`src/rtl/mdu_seq.sv`:
```
// Iterative RV64M multiply/divide sequencer: one radix-2 shift-add or shift-subtract step per cycle,
// with sign pre/post-processing, W-form handling, divide-by-zero fast path and flush.
package common;
    typedef logic [63:0] word_t;
endpackage

package pipes;
    typedef enum logic [4:0] {
        ALU_ADD, ALU_SUB, ALU_AND, ALU_OR, ALU_XOR, ALU_SLL, ALU_SRL, ALU_SRA,
        ALU_SLT, ALU_SLTU, ALU_MUL, ALU_DIV, ALU_DIVU, ALU_REM, ALU_REMU,
        ALU_MULW, ALU_DIVW, ALU_DIVUW, ALU_REMW, ALU_REMUW
    } alufunc_t;
endpackage

module mdu_seq
    import common::*;
    import pipes::*;
(
    input  logic     clk,
    input  logic     reset,
    input  logic     in_valid,
    output logic     in_ready,
    input  alufunc_t alufunc,
    input  word_t    src1,
    input  word_t    src2,
    input  logic     flush,
    output logic     out_valid,
    input  logic     out_ready,
    output word_t    result,
    output logic     busy
);

    typedef enum logic [1:0] {IDLE, RUN, FIX, DONE} state_t;

    typedef struct packed {
        logic vld;
        logic mul;
        logic w;
        logic sgn;
        logic rem;
    } dec_t;

    state_t     state, state_n;
    dec_t       dec, dec_q;
    logic       acc_en, dv_zero, fast;
    logic       s1, s2, neg_q, neg_r;
    logic [5:0] cnt;
    word_t      op1, op2, abs1, abs2, dbz_res;
    word_t      a_q, b_q, acc_q, quo_q, res_q;
    word_t      q_fix, r_fix, sel, fix_res;
    logic [31:0] n1w, n2w;
    logic [64:0] rem_sh, diff;

    always_comb begin
        dec = '0;
        case (alufunc)
            ALU_MUL:   begin dec.vld = 1'b1; dec.mul = 1'b1; end
            ALU_DIV:   begin dec.vld = 1'b1; dec.sgn = 1'b1; end
            ALU_DIVU:  begin dec.vld = 1'b1; end
            ALU_REM:   begin dec.vld = 1'b1; dec.sgn = 1'b1; dec.rem = 1'b1; end
            ALU_REMU:  begin dec.vld = 1'b1; dec.rem = 1'b1; end
            ALU_MULW:  begin dec.vld = 1'b1; dec.mul = 1'b1; dec.w = 1'b1; end
            ALU_DIVW:  begin dec.vld = 1'b1; dec.w = 1'b1; dec.sgn = 1'b1; end
            ALU_DIVUW: begin dec.vld = 1'b1; dec.w = 1'b1; end
            ALU_REMW:  begin dec.vld = 1'b1; dec.w = 1'b1; dec.sgn = 1'b1; dec.rem = 1'b1; end
            ALU_REMUW: begin dec.vld = 1'b1; dec.w = 1'b1; dec.rem = 1'b1; end
            default:   ;
        endcase
    end

    // Operand prep: W ops narrow to 32 bits; signed divides work on magnitudes.
    always_comb begin
        op1  = dec.w ? {32'b0, src1[31:0]} : src1;
        op2  = dec.w ? {32'b0, src2[31:0]} : src2;
        s1   = dec.w ? src1[31] : src1[63];
        s2   = dec.w ? src2[31] : src2[63];
        n1w  = -src1[31:0];
        n2w  = -src2[31:0];
        abs1 = op1;
        abs2 = op2;
        if (dec.sgn && s1) abs1 = dec.w ? {32'b0, n1w} : -src1;
        if (dec.sgn && s2) abs2 = dec.w ? {32'b0, n2w} : -src2;
        dv_zero = (op2 == '0);
        if (dec.rem) dbz_res = dec.w ? {{32{src1[31]}}, src1[31:0]} : src1;
        else         dbz_res = '1;
        fast = !dec.vld || (!dec.mul && dv_zero);
    end

    assign acc_en = in_valid & in_ready & ~flush;

    // Divide step: shift next dividend bit into the partial remainder, subtract if it fits.
    assign rem_sh = {acc_q, a_q[63]};
    assign diff   = rem_sh - {1'b0, b_q};

    always_comb begin
        q_fix   = neg_q ? -quo_q : quo_q;
        r_fix   = neg_r ? -acc_q : acc_q;
        sel     = dec_q.mul ? acc_q : (dec_q.rem ? r_fix : q_fix);
        fix_res = dec_q.w ? {{32{sel[31]}}, sel[31:0]} : sel;
    end

    always_ff @(posedge clk) begin
        if (reset) state <= IDLE;
        else       state <= state_n;
    end

    always_comb begin
        state_n = state;
        case (state)
            IDLE: if (acc_en) state_n = fast ? DONE : RUN;
            RUN:  if (cnt == 6'd0) state_n = FIX;
            FIX:  state_n = DONE;
            DONE: if (out_ready) state_n = IDLE;
            default: state_n = IDLE;
        endcase
        if (flush) state_n = IDLE;
    end

    always_ff @(posedge clk) begin
        if (reset) begin
            dec_q <= '0;
            cnt   <= '0;
            neg_q <= 1'b0;
            neg_r <= 1'b0;
            a_q   <= '0;
            b_q   <= '0;
            acc_q <= '0;
            quo_q <= '0;
            res_q <= '0;
        end else if (acc_en) begin
            dec_q <= dec;
            cnt   <= dec.w ? 6'd31 : 6'd63;
            neg_q <= dec.sgn & (s1 ^ s2);
            neg_r <= dec.sgn & s1;
            acc_q <= '0;
            quo_q <= '0;
            if (dec.mul) begin
                a_q <= op1;
                b_q <= op2;
            end else begin
                // W dividends are pre-aligned so the MSB-first step always reads bit 63.
                a_q <= dec.w ? {abs1[31:0], 32'b0} : abs1;
                b_q <= abs2;
            end
            if (!dec.vld)   res_q <= '0;
            else if (fast)  res_q <= dbz_res;
        end else if (state == RUN) begin
            cnt <= cnt - 6'd1;
            a_q <= a_q << 1;
            if (dec_q.mul) begin
                if (b_q[0]) acc_q <= acc_q + a_q;
                b_q <= b_q >> 1;
            end else if (!diff[64]) begin
                acc_q <= diff[63:0];
                quo_q <= {quo_q[62:0], 1'b1};
            end else begin
                acc_q <= rem_sh[63:0];
                quo_q <= {quo_q[62:0], 1'b0};
            end
        end else if (state == FIX) begin
            res_q <= fix_res;
        end
    end

    assign in_ready  = (state == IDLE);
    assign out_valid = (state == DONE);
    assign busy      = (state != IDLE);
    assign result    = res_q;

endmodule
```
`config.mk`:
```
export PLATFORM = asap7
export DESIGN_NAME = mdu_seq
export DESIGN_NICKNAME = d
export VERILOG_FILES = /design/src/rtl/mdu_seq.sv
export SDC_FILE = /design/constraint.sdc
export NUM_CORES = 2
export LEC_CHECK = 0
export BUFFER_PORTS_ARGS = -buffer_cell BUFx4_ASAP7_75t_R
export CAP_MARGIN = 20
export CORE_MARGIN = 1.2
export CORE_UTILIZATION = 55
export CORNER = WC
export DETAILED_ROUTE_END_ITERATION = 10
export PLACE_DENSITY = 0.85
export RECOVER_POWER = 25
export SLEW_MARGIN = 20
export SYNTH_ARGS = -nofsm -noshare
export SYNTH_HDL_FRONTEND = slang
export SYNTH_SLANG_ARGS = --single-unit
```
`constraint.sdc`:
```
# times in ps, capacitances in fF
create_clock -name clk -period 1080 [get_ports clk]
set_input_delay 54 -clock clk [delete_from_list [all_inputs] [get_ports clk]]
set_output_delay 54 -clock clk [all_outputs]
set_load 1 [all_outputs]
```
`asap7_excerpts/config.mk`:
```
# Excerpt of asap7/config.mk
# A value set with ?= is a default, which the design's own settings replace.
export DONT_USE_CELLS          = *x1p*_ASAP7* *xp*_ASAP7*
export DONT_USE_CELLS          += SDF* ICG*
export MIN_ROUTING_LAYER       ?= M2
export MIN_CLK_ROUTING_LAYER   ?= M4
export MAX_ROUTING_LAYER       ?= M7
```
`asap7_excerpts/tech.lef`:
```
# Excerpt of asap7/lef/asap7_tech_1x_201209.lef
LAYER M1
  TYPE ROUTING ;
  DIRECTION VERTICAL ;
  PITCH 0.036 ;
  WIDTH 0.018 ;
END M1
LAYER M2
  TYPE ROUTING ;
  DIRECTION HORIZONTAL ;
  WIDTH 0.018 ;
  PITCH 0.045 0.036 ;
END M2
LAYER M3
  TYPE ROUTING ;
  DIRECTION VERTICAL ;
  PITCH 0.036 ;
  WIDTH 0.018 ;
END M3
LAYER M4
  TYPE ROUTING ;
  DIRECTION HORIZONTAL ;
  PITCH 0.048 ;
  WIDTH 0.024 ;
END M4
LAYER M5
  TYPE ROUTING ;
  DIRECTION VERTICAL ;
  PITCH 0.048 ;
  WIDTH 0.024 ;
END M5
LAYER M6
  TYPE ROUTING ;
  DIRECTION HORIZONTAL ;
  PITCH 0.064 ;
  WIDTH 0.032 ;
END M6
LAYER M7
  TYPE ROUTING ;
  DIRECTION VERTICAL ;
  PITCH 0.064 ;
  WIDTH 0.032 ;
  TYPE ROUTING ;
  DIRECTION VERTICAL ;
END M7
# Excerpt of asap7/lef/asap7sc7p5t_28_R_1x_220121a.lef
SITE asap7sc7p5t
  CLASS CORE ;
  SIZE 0.054 BY 0.270 ;
END asap7sc7p5t
```
`asap7_excerpts/setRC.tcl`:
```
# Excerpt of asap7/setRC.tcl
# Resistance in kohm and capacitance in fF, per um of wire. Final timing uses extracted values instead.
set_layer_rc -layer M2 -resistance 4.62311E-02 -capacitance 1.84542E-01
set_layer_rc -layer M3 -resistance 3.63251E-02 -capacitance 1.53955E-01
set_layer_rc -layer M4 -resistance 2.03083E-02 -capacitance 1.89434E-01
set_layer_rc -layer M5 -resistance 1.93005E-02 -capacitance 1.71593E-01
set_layer_rc -layer M6 -resistance 1.18619E-02 -capacitance 1.76146E-01
set_layer_rc -layer M7 -resistance 1.25311E-02 -capacitance 1.47030E-01
set_wire_rc -signal -resistance 3.23151E-02 -capacitance 1.73323E-01
set_wire_rc -clock -resistance 5.13971E-02 -capacitance 1.44549E-01
```
`asap7_excerpts/cells.lib`:
```
/* Parts of the Liberty data used for synthesis and timing (excerpt, values as in the source).
   Cells: for some kinds of gate, the type with the most instances after synthesis. It also covers
   part of the worst setup path after layout. Some of that path's arcs have their delay table, in
   full. Where several tables fit an arc's edges, the slowest sets its delay; tables that set no
   delay on this path are left out. Further tables are examples, with their first few index points
   only. All files have the units and conditions of the first. Everything else is left out. */
/* asap7/lib/NLDM/asap7sc7p5t_AO_RVT_SS_nldm_211120.lib.gz */
library (asap7sc7p5t_AO_RVT_SS_nldm_211120) {
  delay_model : table_lookup;
  capacitive_load_unit (1,ff);
  leakage_power_unit : "1pW";
  time_unit : "1ps";
  voltage_unit : "1V";
  nom_temperature : 100;
  nom_voltage : 0.63;
  operating_conditions (PVT_0P63V_100C) {
    process : 1;
    temperature : 100;
    voltage : 0.63;
  }
  lu_table_template (delay_template_7x7_x1) {
    variable_1 : input_net_transition;
    variable_2 : total_output_net_capacitance;
  }
  power_lut_template (power_template_7x7_x1) {
    variable_1 : input_transition_time;
    variable_2 : total_output_net_capacitance;
  }
  cell (AO21x1_ASAP7_75t_R) {
    area : 0.08748;
    leakage_power () {
      value : 1595.57;
    }
    pin (Y) {
      direction : output;
      function : "(A1 * A2) + (B)";
      timing () {
        related_pin : "B";
        timing_sense : positive_unate;
        timing_type : combinational;
        when : "(!A1 * A2)";
        cell_fall (delay_template_7x7_x1) {
          index_1 ("5, 10, 20, 40, 80, 160, 320");
          index_2 ("0.72, 1.44, 2.88, 5.76, 11.52, 23.04, 46.08");
          values ( \
            "31.2939, 35.9284, 43.8623, 58.3496, 86.4216, 142.189, 253.517", \
            "32.5565, 37.1781, 45.1118, 59.6041, 87.6796, 143.442, 254.774", \
            "34.9007, 39.5338, 47.4676, 61.9615, 90.0488, 145.816, 257.153", \
            "39.6074, 44.2429, 52.202, 66.7101, 94.7986, 150.574, 261.908", \
            "46.4002, 51.3717, 59.6695, 74.382, 102.516, 158.295, 269.628", \
            "56.1711, 61.4026, 69.9784, 84.9869, 113.421, 169.265, 280.581", \
            "69.7435, 75.4813, 84.6152, 100.108, 128.731, 184.926, 296.471" \
          );
        }
      }
      internal_power () {
        related_pin : "B";
        when : "(!A1 * !A2)";
        rise_power (power_template_7x7_x1) {
          index_1 ("5, 10");
          index_2 ("0.72, 1.44");
          values ( \
            "0.0825674, 0.085276", \
            "0.0801757, 0.0829891" \
          );
        }
      }
    }
    pin (A1) {
      direction : input;
      capacitance : 0.514506;
    }
    pin (A2) {
      direction : input;
      capacitance : 0.528252;
    }
    pin (B) {
      direction : input;
      capacitance : 0.529141;
    }
  }
}
/* asap7/lib/NLDM/asap7sc7p5t_INVBUF_RVT_SS_nldm_220122.lib.gz */
library (asap7sc7p5t_INVBUF_RVT_SS_nldm_211120) {
  cell (BUFx2_ASAP7_75t_R) {
    area : 0.0729;
    leakage_power () {
      value : 1885.9;
    }
    pin (Y) {
      direction : output;
      function : "A";
    }
    pin (A) {
      direction : input;
      capacitance : 0.5065;
    }
  }
}
/* asap7/lib/NLDM/asap7sc7p5t_SIMPLE_RVT_SS_nldm_211120.lib.gz */
library (asap7sc7p5t_SIMPLE_RVT_SS_nldm_211120) {
  lu_table_template (delay_template_7x7_x1) {
    variable_1 : input_net_transition;
    variable_2 : total_output_net_capacitance;
  }
  cell (AND2x2_ASAP7_75t_R) {
    area : 0.08748;
    leakage_power () {
      value : 2258.46;
    }
    pin (Y) {
      direction : output;
      function : "(A * B)";
    }
    pin (A) {
      direction : input;
      capacitance : 0.447496;
    }
    pin (B) {
      direction : input;
      capacitance : 0.490388;
    }
  }
  cell (AND3x1_ASAP7_75t_R) {
    area : 0.08748;
    pin (Y) {
      direction : output;
      function : "(A * B * C)";
      timing () {
        related_pin : "C";
        timing_sense : positive_unate;
        timing_type : combinational;
        cell_rise (delay_template_7x7_x1) {
          index_1 ("5, 10, 20, 40, 80, 160, 320");
          index_2 ("0.72, 1.44, 2.88, 5.76, 11.52, 23.04, 46.08");
          values ( \
            "34.1671, 40.0659, 50.325, 69.287, 106.292, 179.949, 327.05", \
            "35.3801, 41.2775, 51.5243, 70.4893, 107.495, 181.143, 328.236", \
            "37.4584, 43.3285, 53.571, 72.5493, 109.565, 183.218, 330.315", \
            "41.2338, 47.1267, 57.3482, 76.3289, 113.352, 187.009, 334.128", \
            "47.3412, 53.3992, 63.8947, 83.0765, 120.132, 193.68, 340.797", \
            "56.6691, 63.0106, 73.7099, 93.0475, 130.483, 204.179, 351.303", \
            "70.0145, 76.8904, 88.2058, 107.824, 145.312, 219.354, 366.719" \
          );
        }
      }
    }
    pin (A) {
      direction : input;
      capacitance : 0.548668;
    }
    pin (B) {
      direction : input;
      capacitance : 0.511133;
    }
    pin (C) {
      direction : input;
      capacitance : 0.510343;
    }
  }
  cell (XNOR2x2_ASAP7_75t_R) {
    area : 0.16038;
    pin (Y) {
      direction : output;
      function : "(A * B) + (!A * !B)";
      timing () {
        related_pin : "B";
        timing_sense : positive_unate;
        timing_type : combinational;
        when : "A";
        cell_rise (delay_template_7x7_x1) {
          index_1 ("5, 10, 20, 40, 80, 160, 320");
          index_2 ("1.44, 2.88, 5.76, 11.52, 23.04, 46.08, 92.16");
          values ( \
            "32.1837, 38.1384, 48.4135, 67.461, 104.63, 178.543, 326.075", \
            "33.7232, 39.672, 49.9538, 68.9889, 106.167, 180.082, 327.624", \
            "36.9733, 42.9081, 53.1802, 72.2379, 109.414, 183.314, 330.882", \
            "43.8652, 49.7639, 60.0391, 79.0827, 116.273, 190.206, 337.759", \
            "54.8798, 60.9128, 71.2722, 90.3092, 127.517, 201.46, 349.042", \
            "70.0114, 76.3392, 86.8709, 105.991, 143.337, 217.29, 364.878", \
            "90.5621, 97.5986, 108.592, 128.086, 165.301, 239.427, 387.17" \
          );
        }
      }
    }
    pin (A) {
      direction : input;
      capacitance : 0.902191;
    }
    pin (B) {
      direction : input;
      capacitance : 0.858791;
    }
  }
}
```
After elaboration in Yosys (flattened, before gate mapping):

Index checks and enable logic that the tools add are counted.
Widths: inputs -> output; s select.

* flip-flop bits (word level): 333
* output and inout port bits: 67
* logic and storage cells: 117

* add/sub/neg operators: 9
* eq/ne operators: 19
* mux-type cells: 45
* bitwise operators: 7
* reduce and logical (&&, ||, !) cells: 25

Operators with widths (number)
* $mux 64: 29
* $neg 64->64: 4
* $sub 65x64->65: 1
* $add 64x64->64: 1
* $logic_not 64->1: 1
* $neg 32->32: 2
* $eq 5x4->1 const B: 6
* $eq 5x5->1 const B: 4
* $mux 6: 3
* $reduce_or 10->1: 1
* $mux 1: 8
* $mux 2: 4
* $pmux 2 s4: 1
* $reduce_bool 2->1: 4
* $reduce_or 4->1: 2
* $logic_not 6->1: 1
* $ne 2x1->1 const B: 3
* $reduce_and 2->1: 3
* $reduce_and 3->1: 2
* $reduce_or 2->1: 3
* $sub 6x1->6 const B: 1
* $reduce_or 5->1: 1
* $and 1x1->1: 4
* $eq 2x2->1 const B: 2
* other kinds (9): 14

Depth between registers and ports, before layout:

* depth in word-level cells: 10
* depth in mapped cells: 17
* depth with buffers taken out: 16

Least setup slack after synthesis:

No wires, ideal clock.

* kind: input-to-reg
* start point: input src1[3]
* end point: register a_q[59]
* data arrival time: 842.1 ps
* required time: 1052.7 ps
* setup slack: 210.6 ps
* stages on the path: 13
* buffers on the path: 1
* cell sequence: OR5x1 -> OR5x1 -> OR5x1 -> OR4x1 -> OR5x1 -> OR3x1 -> OR5x1 -> OR3x1 -> NAND2x1 -> OR3x1 -> AND4x1 -> OA211x2 -> BUFx3

* longest elaborated chain between the ends: 6

Ends and longest elaborated chain
* from (decl): RTL line 24 `input word_t src1,`
* $neg 64->64 or $neg 32->32 (tied branches): RTL line 81, 77
* $mux 64 * (2 in a row): RTL line 81 `if (dec.sgn && s1) abs1 = dec.w ? {32'b0, n1w} : -src1;`
* $mux 64 *: RTL line 142 `a_q <= dec.w ? {abs1[31:0], 32'b0} : abs1;`
* $mux 64 *: RTL line 137 `if (dec.mul) begin`
* $mux 64 *: RTL line 130 `end else if (acc_en) begin`
* to (signal assigned): RTL line 138 `a_q <= op1;`
* to (signal assigned): RTL line 142
* to (signal assigned): RTL line 149 `a_q <= a_q << 1;`
* to (decl): RTL line 49 `word_t a_q, b_q, acc_q, quo_q, res_q;`

Mark *: on every way between the ends. The rest lies on a longest branch, timed or not.
A chain may end at the register's enable or synchronous reset.

Worst setup path in the final report:

* start point: register acc_q[0]
* end point: register res_q[49], in the netlist result[49]

* longest elaborated chain between the ends: 8

Ends and longest elaborated chain
* from (decl): RTL line 49
* from (signal assigned): RTL line 151 `if (b_q[0]) acc_q <= acc_q + a_q;`
* from (signal assigned): RTL line 154 `acc_q <= diff[63:0];`
* from (signal assigned): RTL line 157 `acc_q <= rem_sh[63:0];`
* $neg 64->64: RTL line 97 `r_fix = neg_r ? -acc_q : acc_q;`
* $mux 64: RTL line 97
* $mux 64 (2 in a row): RTL line 98 `sel = dec_q.mul ? acc_q : (dec_q.rem ? r_fix : q_fix);`
* $mux 64: RTL line 99 `fix_res = dec_q.w ? {{32{sel[31]}}, sel[31:0]} : sel;`
* $mux 64: RTL line 160 `end else if (state == FIX) begin`
* $mux 64: RTL line 147 `end else if (state == RUN) begin`
* $mux 64: RTL line 130
* to (signal assigned): RTL line 146 `else if (fast) res_q <= dbz_res;`
* to (signal assigned): RTL line 161 `res_q <= fix_res;`
* to (decl): RTL line 49

Every way passes these cells. The select of a mux whose other input is x is not followed.

The excerpt's cells in the synthesized netlist:

Instances and area
* BUFx2: number 514, total area 37.471 um2
* AO21x1: number 429, total area 37.529 um2
* AND2x2: number 371, total area 32.455 um2
* XNOR2x2: number 367, total area 58.859 um2
* AND3x1: number 234, total area 20.470 um2
* types not in the excerpt (35): number 2770, total area 356.102 um2
* all cells: number 4685, total area 542.886 um2

Cell delays on the worst setup path of the routed design:

With extracted wires. A load is pins plus wire; the timer also models wire resistance, so a delay can differ from the table's value at that load.

* kind: reg-to-reg
* launch clock arrival: 137.2 ps

Arc by arc
* DFFHQNx1: arc CLK -> QN, transitions rise -> rise, wire delay to the input 0.0 ps, input transition 24.2 ps, fanout 12, load capacitance 10.17 fF, arc delay 145.4 ps
* AND5x1: arc A -> Y, transitions rise -> rise, wire delay to the input 1.7 ps, input transition 164.5 ps, fanout 4, load capacitance 2.90 fF, arc delay 98.7 ps
* AND3x1: arc C -> Y, transitions rise -> rise, wire delay to the input 0.2 ps, input transition 58.3 ps, fanout 2, load capacitance 1.91 fF, arc delay 53.2 ps
* AND4x1: arc C -> Y, transitions rise -> rise, wire delay to the input 0.3 ps, input transition 39.8 ps, fanout 6, load capacitance 6.32 fF, arc delay 89.5 ps
* AND2x2: arc B -> Y, transitions rise -> rise, wire delay to the input 2.2 ps, input transition 103.3 ps, fanout 5, load capacitance 3.76 fF, arc delay 60.9 ps
* AO21x1: arc A2 -> Y, transitions rise -> rise, wire delay to the input 0.3 ps, input transition 37.2 ps, fanout 1, load capacitance 0.97 fF, arc delay 35.8 ps
* XNOR2x2: arc B -> Y, transitions rise -> rise, wire delay to the input 0.1 ps, input transition 23.1 ps, fanout 1, load capacitance 0.96 fF, arc delay 36.1 ps
* NAND2x1: arc B -> Y, transitions rise -> fall, wire delay to the input 0.1 ps, input transition 17.2 ps, fanout 1, load capacitance 0.57 fF, arc delay 12.1 ps
* OA211x2: arc B -> Y, transitions fall -> fall, wire delay to the input 0.0 ps, input transition 33.1 ps, fanout 1, load capacitance 0.64 fF, arc delay 58.7 ps
* AO21x1: arc B -> Y, transitions fall -> fall, wire delay to the input 0.0 ps, input transition 23.1 ps, fanout 3, load capacitance 2.94 fF, arc delay 48.4 ps
* NOR2x1: arc B -> Y, transitions fall -> rise, wire delay to the input 0.2 ps, input transition 39.3 ps, fanout 21, load capacitance 16.72 fF, arc delay 120.4 ps
* AOI21x1: arc A2 -> Y, transitions rise -> fall, wire delay to the input 7.9 ps, input transition 257.4 ps, fanout 6, load capacitance 3.98 fF, arc delay 68.9 ps
* OA211x2: arc C -> Y, transitions fall -> fall, wire delay to the input 0.3 ps, input transition 90.8 ps, fanout 1, load capacitance 0.90 fF, arc delay 83.9 ps
* AOI211x1: arc B -> Y, transitions fall -> rise, wire delay to the input 0.1 ps, input transition 22.2 ps, fanout 1, load capacitance 0.56 fF, arc delay 21.7 ps

* data arrival time: 1084.5 ps
* required time: 1185.1 ps
* setup slack: 100.6 ps

==> flow_summary.json <==
{
  "htree_num_levels": 1,
  "p_sw_w": 0.0004476,
  "cts_resized": 0,
  "power_w": 0.001275,
  "drc": 0,
  "overflow": 0,
  "arrival_ps": 1085,
  "fmax_ghz": 1.021,
  "status": "finished, violations left",
  "tightest_slew_ps": 548.8,
  "grt_max_degree": 81,
  "fp.dieH_um": 33.82,
  "drtIter0Drc": 1343,
  "reg2reg_from": "acc_q[0]",
  "place.gp.congestion": 0.6736,
  "port_buffers": 204,
  "swShare": 0.3511,
  "grt_util_all_layers": 0.1504,
  "p_int_w": 0.0008200,
  "fin_util": 0.5719,
  "synth_area_per_cell_um2": 0.1159,
  "netlist_area_um2": 542.9,
  "start_util": 0.5573,
  "crit_required_ps": 1185,
  "layout_setup_ws_ps": 100.6,
  "ys_seq_area_frac": 0.1789,
  "skew_ps": 18.41,
  "dieWidth_um": 33.82,
  "reg2reg_slack_ps": 101,
  "hp-start": "src1[18]",
  "m4WireLength_mm": 2.301,
  "rr_endpoint": "result[49]",
  "vias": 44840,
  "drt-total-wl_mm": 15.17,
  "cts_sinks": 333,
  "num-fill-cells": 5030,
  "whs_ps": 5.102,
  "ioPinCount": 205,
  "num_rows": 115,
  "finalCriticalPeriod_ps": 979.4,
  "first_pass_iters": 5,
  "combPwrFrac": 0.513,
  "core_um2": 974.2,
  "rsz0062_at_grt": "false",
  "grt_pass1_wl_mm": 21.97,
  "root_buffer": "BUFx8",
  "fin_crit_sh": 0.9068,
  "hpwl_mm": 12.03,
  "syn_inst": 4685,
  "reg2reg_depth": 13,
  "dieArea_um2": 1144,
  "peakVddDrop_uv": 1391,
  "cts_buffer_depth": 3,
  "num_antenna_cells": 0,
  "critPathTopFamily": "simple AND/OR/NAND/NOR gates",
  "hp-class": "input port to flop",
  "setup_viol": 0,
  "crit_fanout": 21,
  "crit_buf_inv": 0,
  "cts_tree": "done",
  "pwr_density_cell_nw_per_um2": 2289,
  "wire_per_inst_um": 3.125,
  "clk_latency_ps": 142,
  "ys_warn_count": 1,
  "ctsHoldBuffers": 48,
  "finalHoldViolCount": 0,
  "maxCapViolations": 0,
  "end_kind": "flop",
  "p_clk_frac": 0.207,
  "grt_pass1_vias": 38720,
  "drv_slew": 150,
  "vias_per_cell": 9.235,
  "min_to": "a_q[18]",
  "final.setup.tns_ps": 0,
  "critPathKind": "flop to flop",
  "synth.ff_latch_count": 333,
  "nets": 4693,
  "violations": "slew limit",
  "power_frac_seq": 0.280,
  "wl_m3_mm": 7.886,
  "cts_buffers": 22,
  "critPathSlowestCell": "DFFHQNx1",
  "synthFlopType": "DFFHQNx1",
  "path_clk_slew_ps": 24,
  "cts_setup_buffers": 0,
  "crit_path_cell_trace": "AND5x1 -> AND3x1 -> AND4x1 -> AND2x2 -> AO21x1 -> XNOR2x2 -> NAND2x1 -> OA211x2 -> AO21x1 -> NOR2x1 -> AOI21x1 -> OA211x2 -> AOI211x1",
  "area_growth_pct": 2.629,
  "final_layout_size_suffix_gt1_frac": 0.4751,
  "min_path_cells": 4,
  "synth_fp_nets": 4825,
  "dp_slack_ps": 135.8,
  "wl_m2_mm": 4.312,
  "cp_slowest_stage_delay_ps": 145,
  "detail-route-antenna-nets": 0,
  "async_flop_share": 0,
  "leakagePower_nw": 7496,
  "relSlewSlack": -0.7149,
  "start_kind": "flop",
  "synth.distinct_cells": 40
}
## power groups by stage
stage | Sequential [W] | Combinational [W] | Clock, W
final | 0.000357 | 0.000654 | 0.000264
after global routing | 0.000358 | 0.000671 | 0.000272
after CTS | 0.000357 | 0.000642 | 0.000263
after detailed placement | 0.000366 | 0.000638 | 0
after global placement | 0.000365 | 0.000632 | 0
after floorplan | 0.000348 | 0.000572 | 0
## sequential cells by signal, summed over array words and instances, names as in the netlist
name,cells
b_q,64
acc_q,64
a_q,64
dec_q,3
neg_q,1
cnt,6
neg_r,1
result,64
quo_q,64
state,2
## metrics by stage
| step | instance area, um^2 | instances |
|---|---|---|
| floorplan | 542.9 | 4685 |
| global placement | 542.9 | 4764 |
| detailed placement | 543.2 | 4767 |
| CTS | 557.2 | 4853 |
| global route | 557.2 | 4855 |
| finish | 557.2 | 4855 |
## per-layer routing
layer / part of all wire / vias up / track usage
M1: - / 16140 / -
M7: 0 / - / 0
M6: 0.0019 / 0 / 0.0009106
M2: 0.28 / 23960 / 0.3036
M3: 0.52 / 4166 / 0.3364
M5: 0.042 / 18 / 0.03707
M4: 0.15 / 553 / 0.04734
## layout by cell type, fill, tap and decap left out, types with 19 or more instances in the layout
master,count
AND2x2,371
AND3x1,234
AND4x1,66
AND5x1,24
AO21x1,428
AO221x1,115
AO22x1,23
AOI211x1,31
AOI21x1,107
BUFx16f,20
BUFx2,142
BUFx4,204
DFFHQNx1,328
INVx1,289
MAJx2,130
NAND2x1,270
NOR2x1,85
OA211x2,265
OA21x2,300
OA222x2,22
OAI21x1,97
OAI22x1,21
OR2x2,119
OR3x1,159
OR4x1,53
OR5x1,19
XNOR2x2,367
XOR2x2,140
## cell families (layout without fill, tap and decap cells)
| family | Yosys count | in the layout | share of synthesized area |
|---|---|---|---|
| adders and majority gates | 132 | 132 | 0.03217 |
| DFF | 333 | 333 | 0.1789 |
| AOI/OAI and AO/OA | 1492 | 1492 | 0.3115 |
| buffers and inverters | 809 | 691 | 0.09303 |
| and+or+nand+nor | 1412 | 1412 | 0.2346 |
| xor gates and xnor gates | 507 | 507 | 0.1498 |
## how the worst max path moves through the flow
stage                     startpoint          to  slack (ps)  cells past startpoint
after CTS                   acc_q[0]  result[49]         127                     13
final                       acc_q[0]  result[49]         101                     13
after detailed placement     src1[3]     a_q[59]         136                     13
after floorplan              src1[3]     a_q[59]         211                     13
after global placement       src1[3]     a_q[59]         145                     13
after global routing        acc_q[0]  result[49]          91                     13
## Yosys cell counts, types with 8 or more instances
library cell  instances  area (um^2)
DFFHQNx1            333        97.10
AND5x1               24        2.799
AO22x1               23        3.018
OAI22x1              21        3.062
AO32x1               18        2.100
OR4x1                53        5.409
NOR3x1                8        1.283
AOI211x1             31        5.424
NOR2x1               85        7.436
XOR2x2              140        22.45
AO21x1              429        37.53
OAI21x1              97        11.31
OA21x2              300        30.62
AND4x1               66        6.736
OA31x2               16        3.499
OA222x2              22        3.849
INVx1               292        12.77
AOI221x1              9        1.837
AOI21x1             107        12.48
AO221x1             115        16.77
AND2x2              371        32.46
BUFx2               514        37.47
XNOR2x2             367        58.86
OR3x1               159        13.91
OA22x2               18        2.624
MAJx2               130        17.06
OA211x2             265        30.91
NAND2x1             270        23.62
OR2x2               119        10.41
AND3x1              234        20.47
OR5x1                19        2.216
## final cells by class
cell class | instances | area, um^2 | share of cell area
repair buffers | 361 | 32.92 | 0.05909
inverters | 292 | 12.87 | 0.02311
multi-input cells | 3543 | 395.3 | 0.7095
flip-flops and latches | 333 | 97.23 | 0.1745
clock inverters | 5 | 0.9623 | 0.001727
clock buffers | 33 | 9.477 | 0.01701
well taps | 288 | 8.398 | 0.01507
## worst min-delay path: stages
cell	delay [ps]
BUFx4	40
NAND2x1	22
OA222x2	36
NOR2x1	13
(Power assumes the default switching activity.)
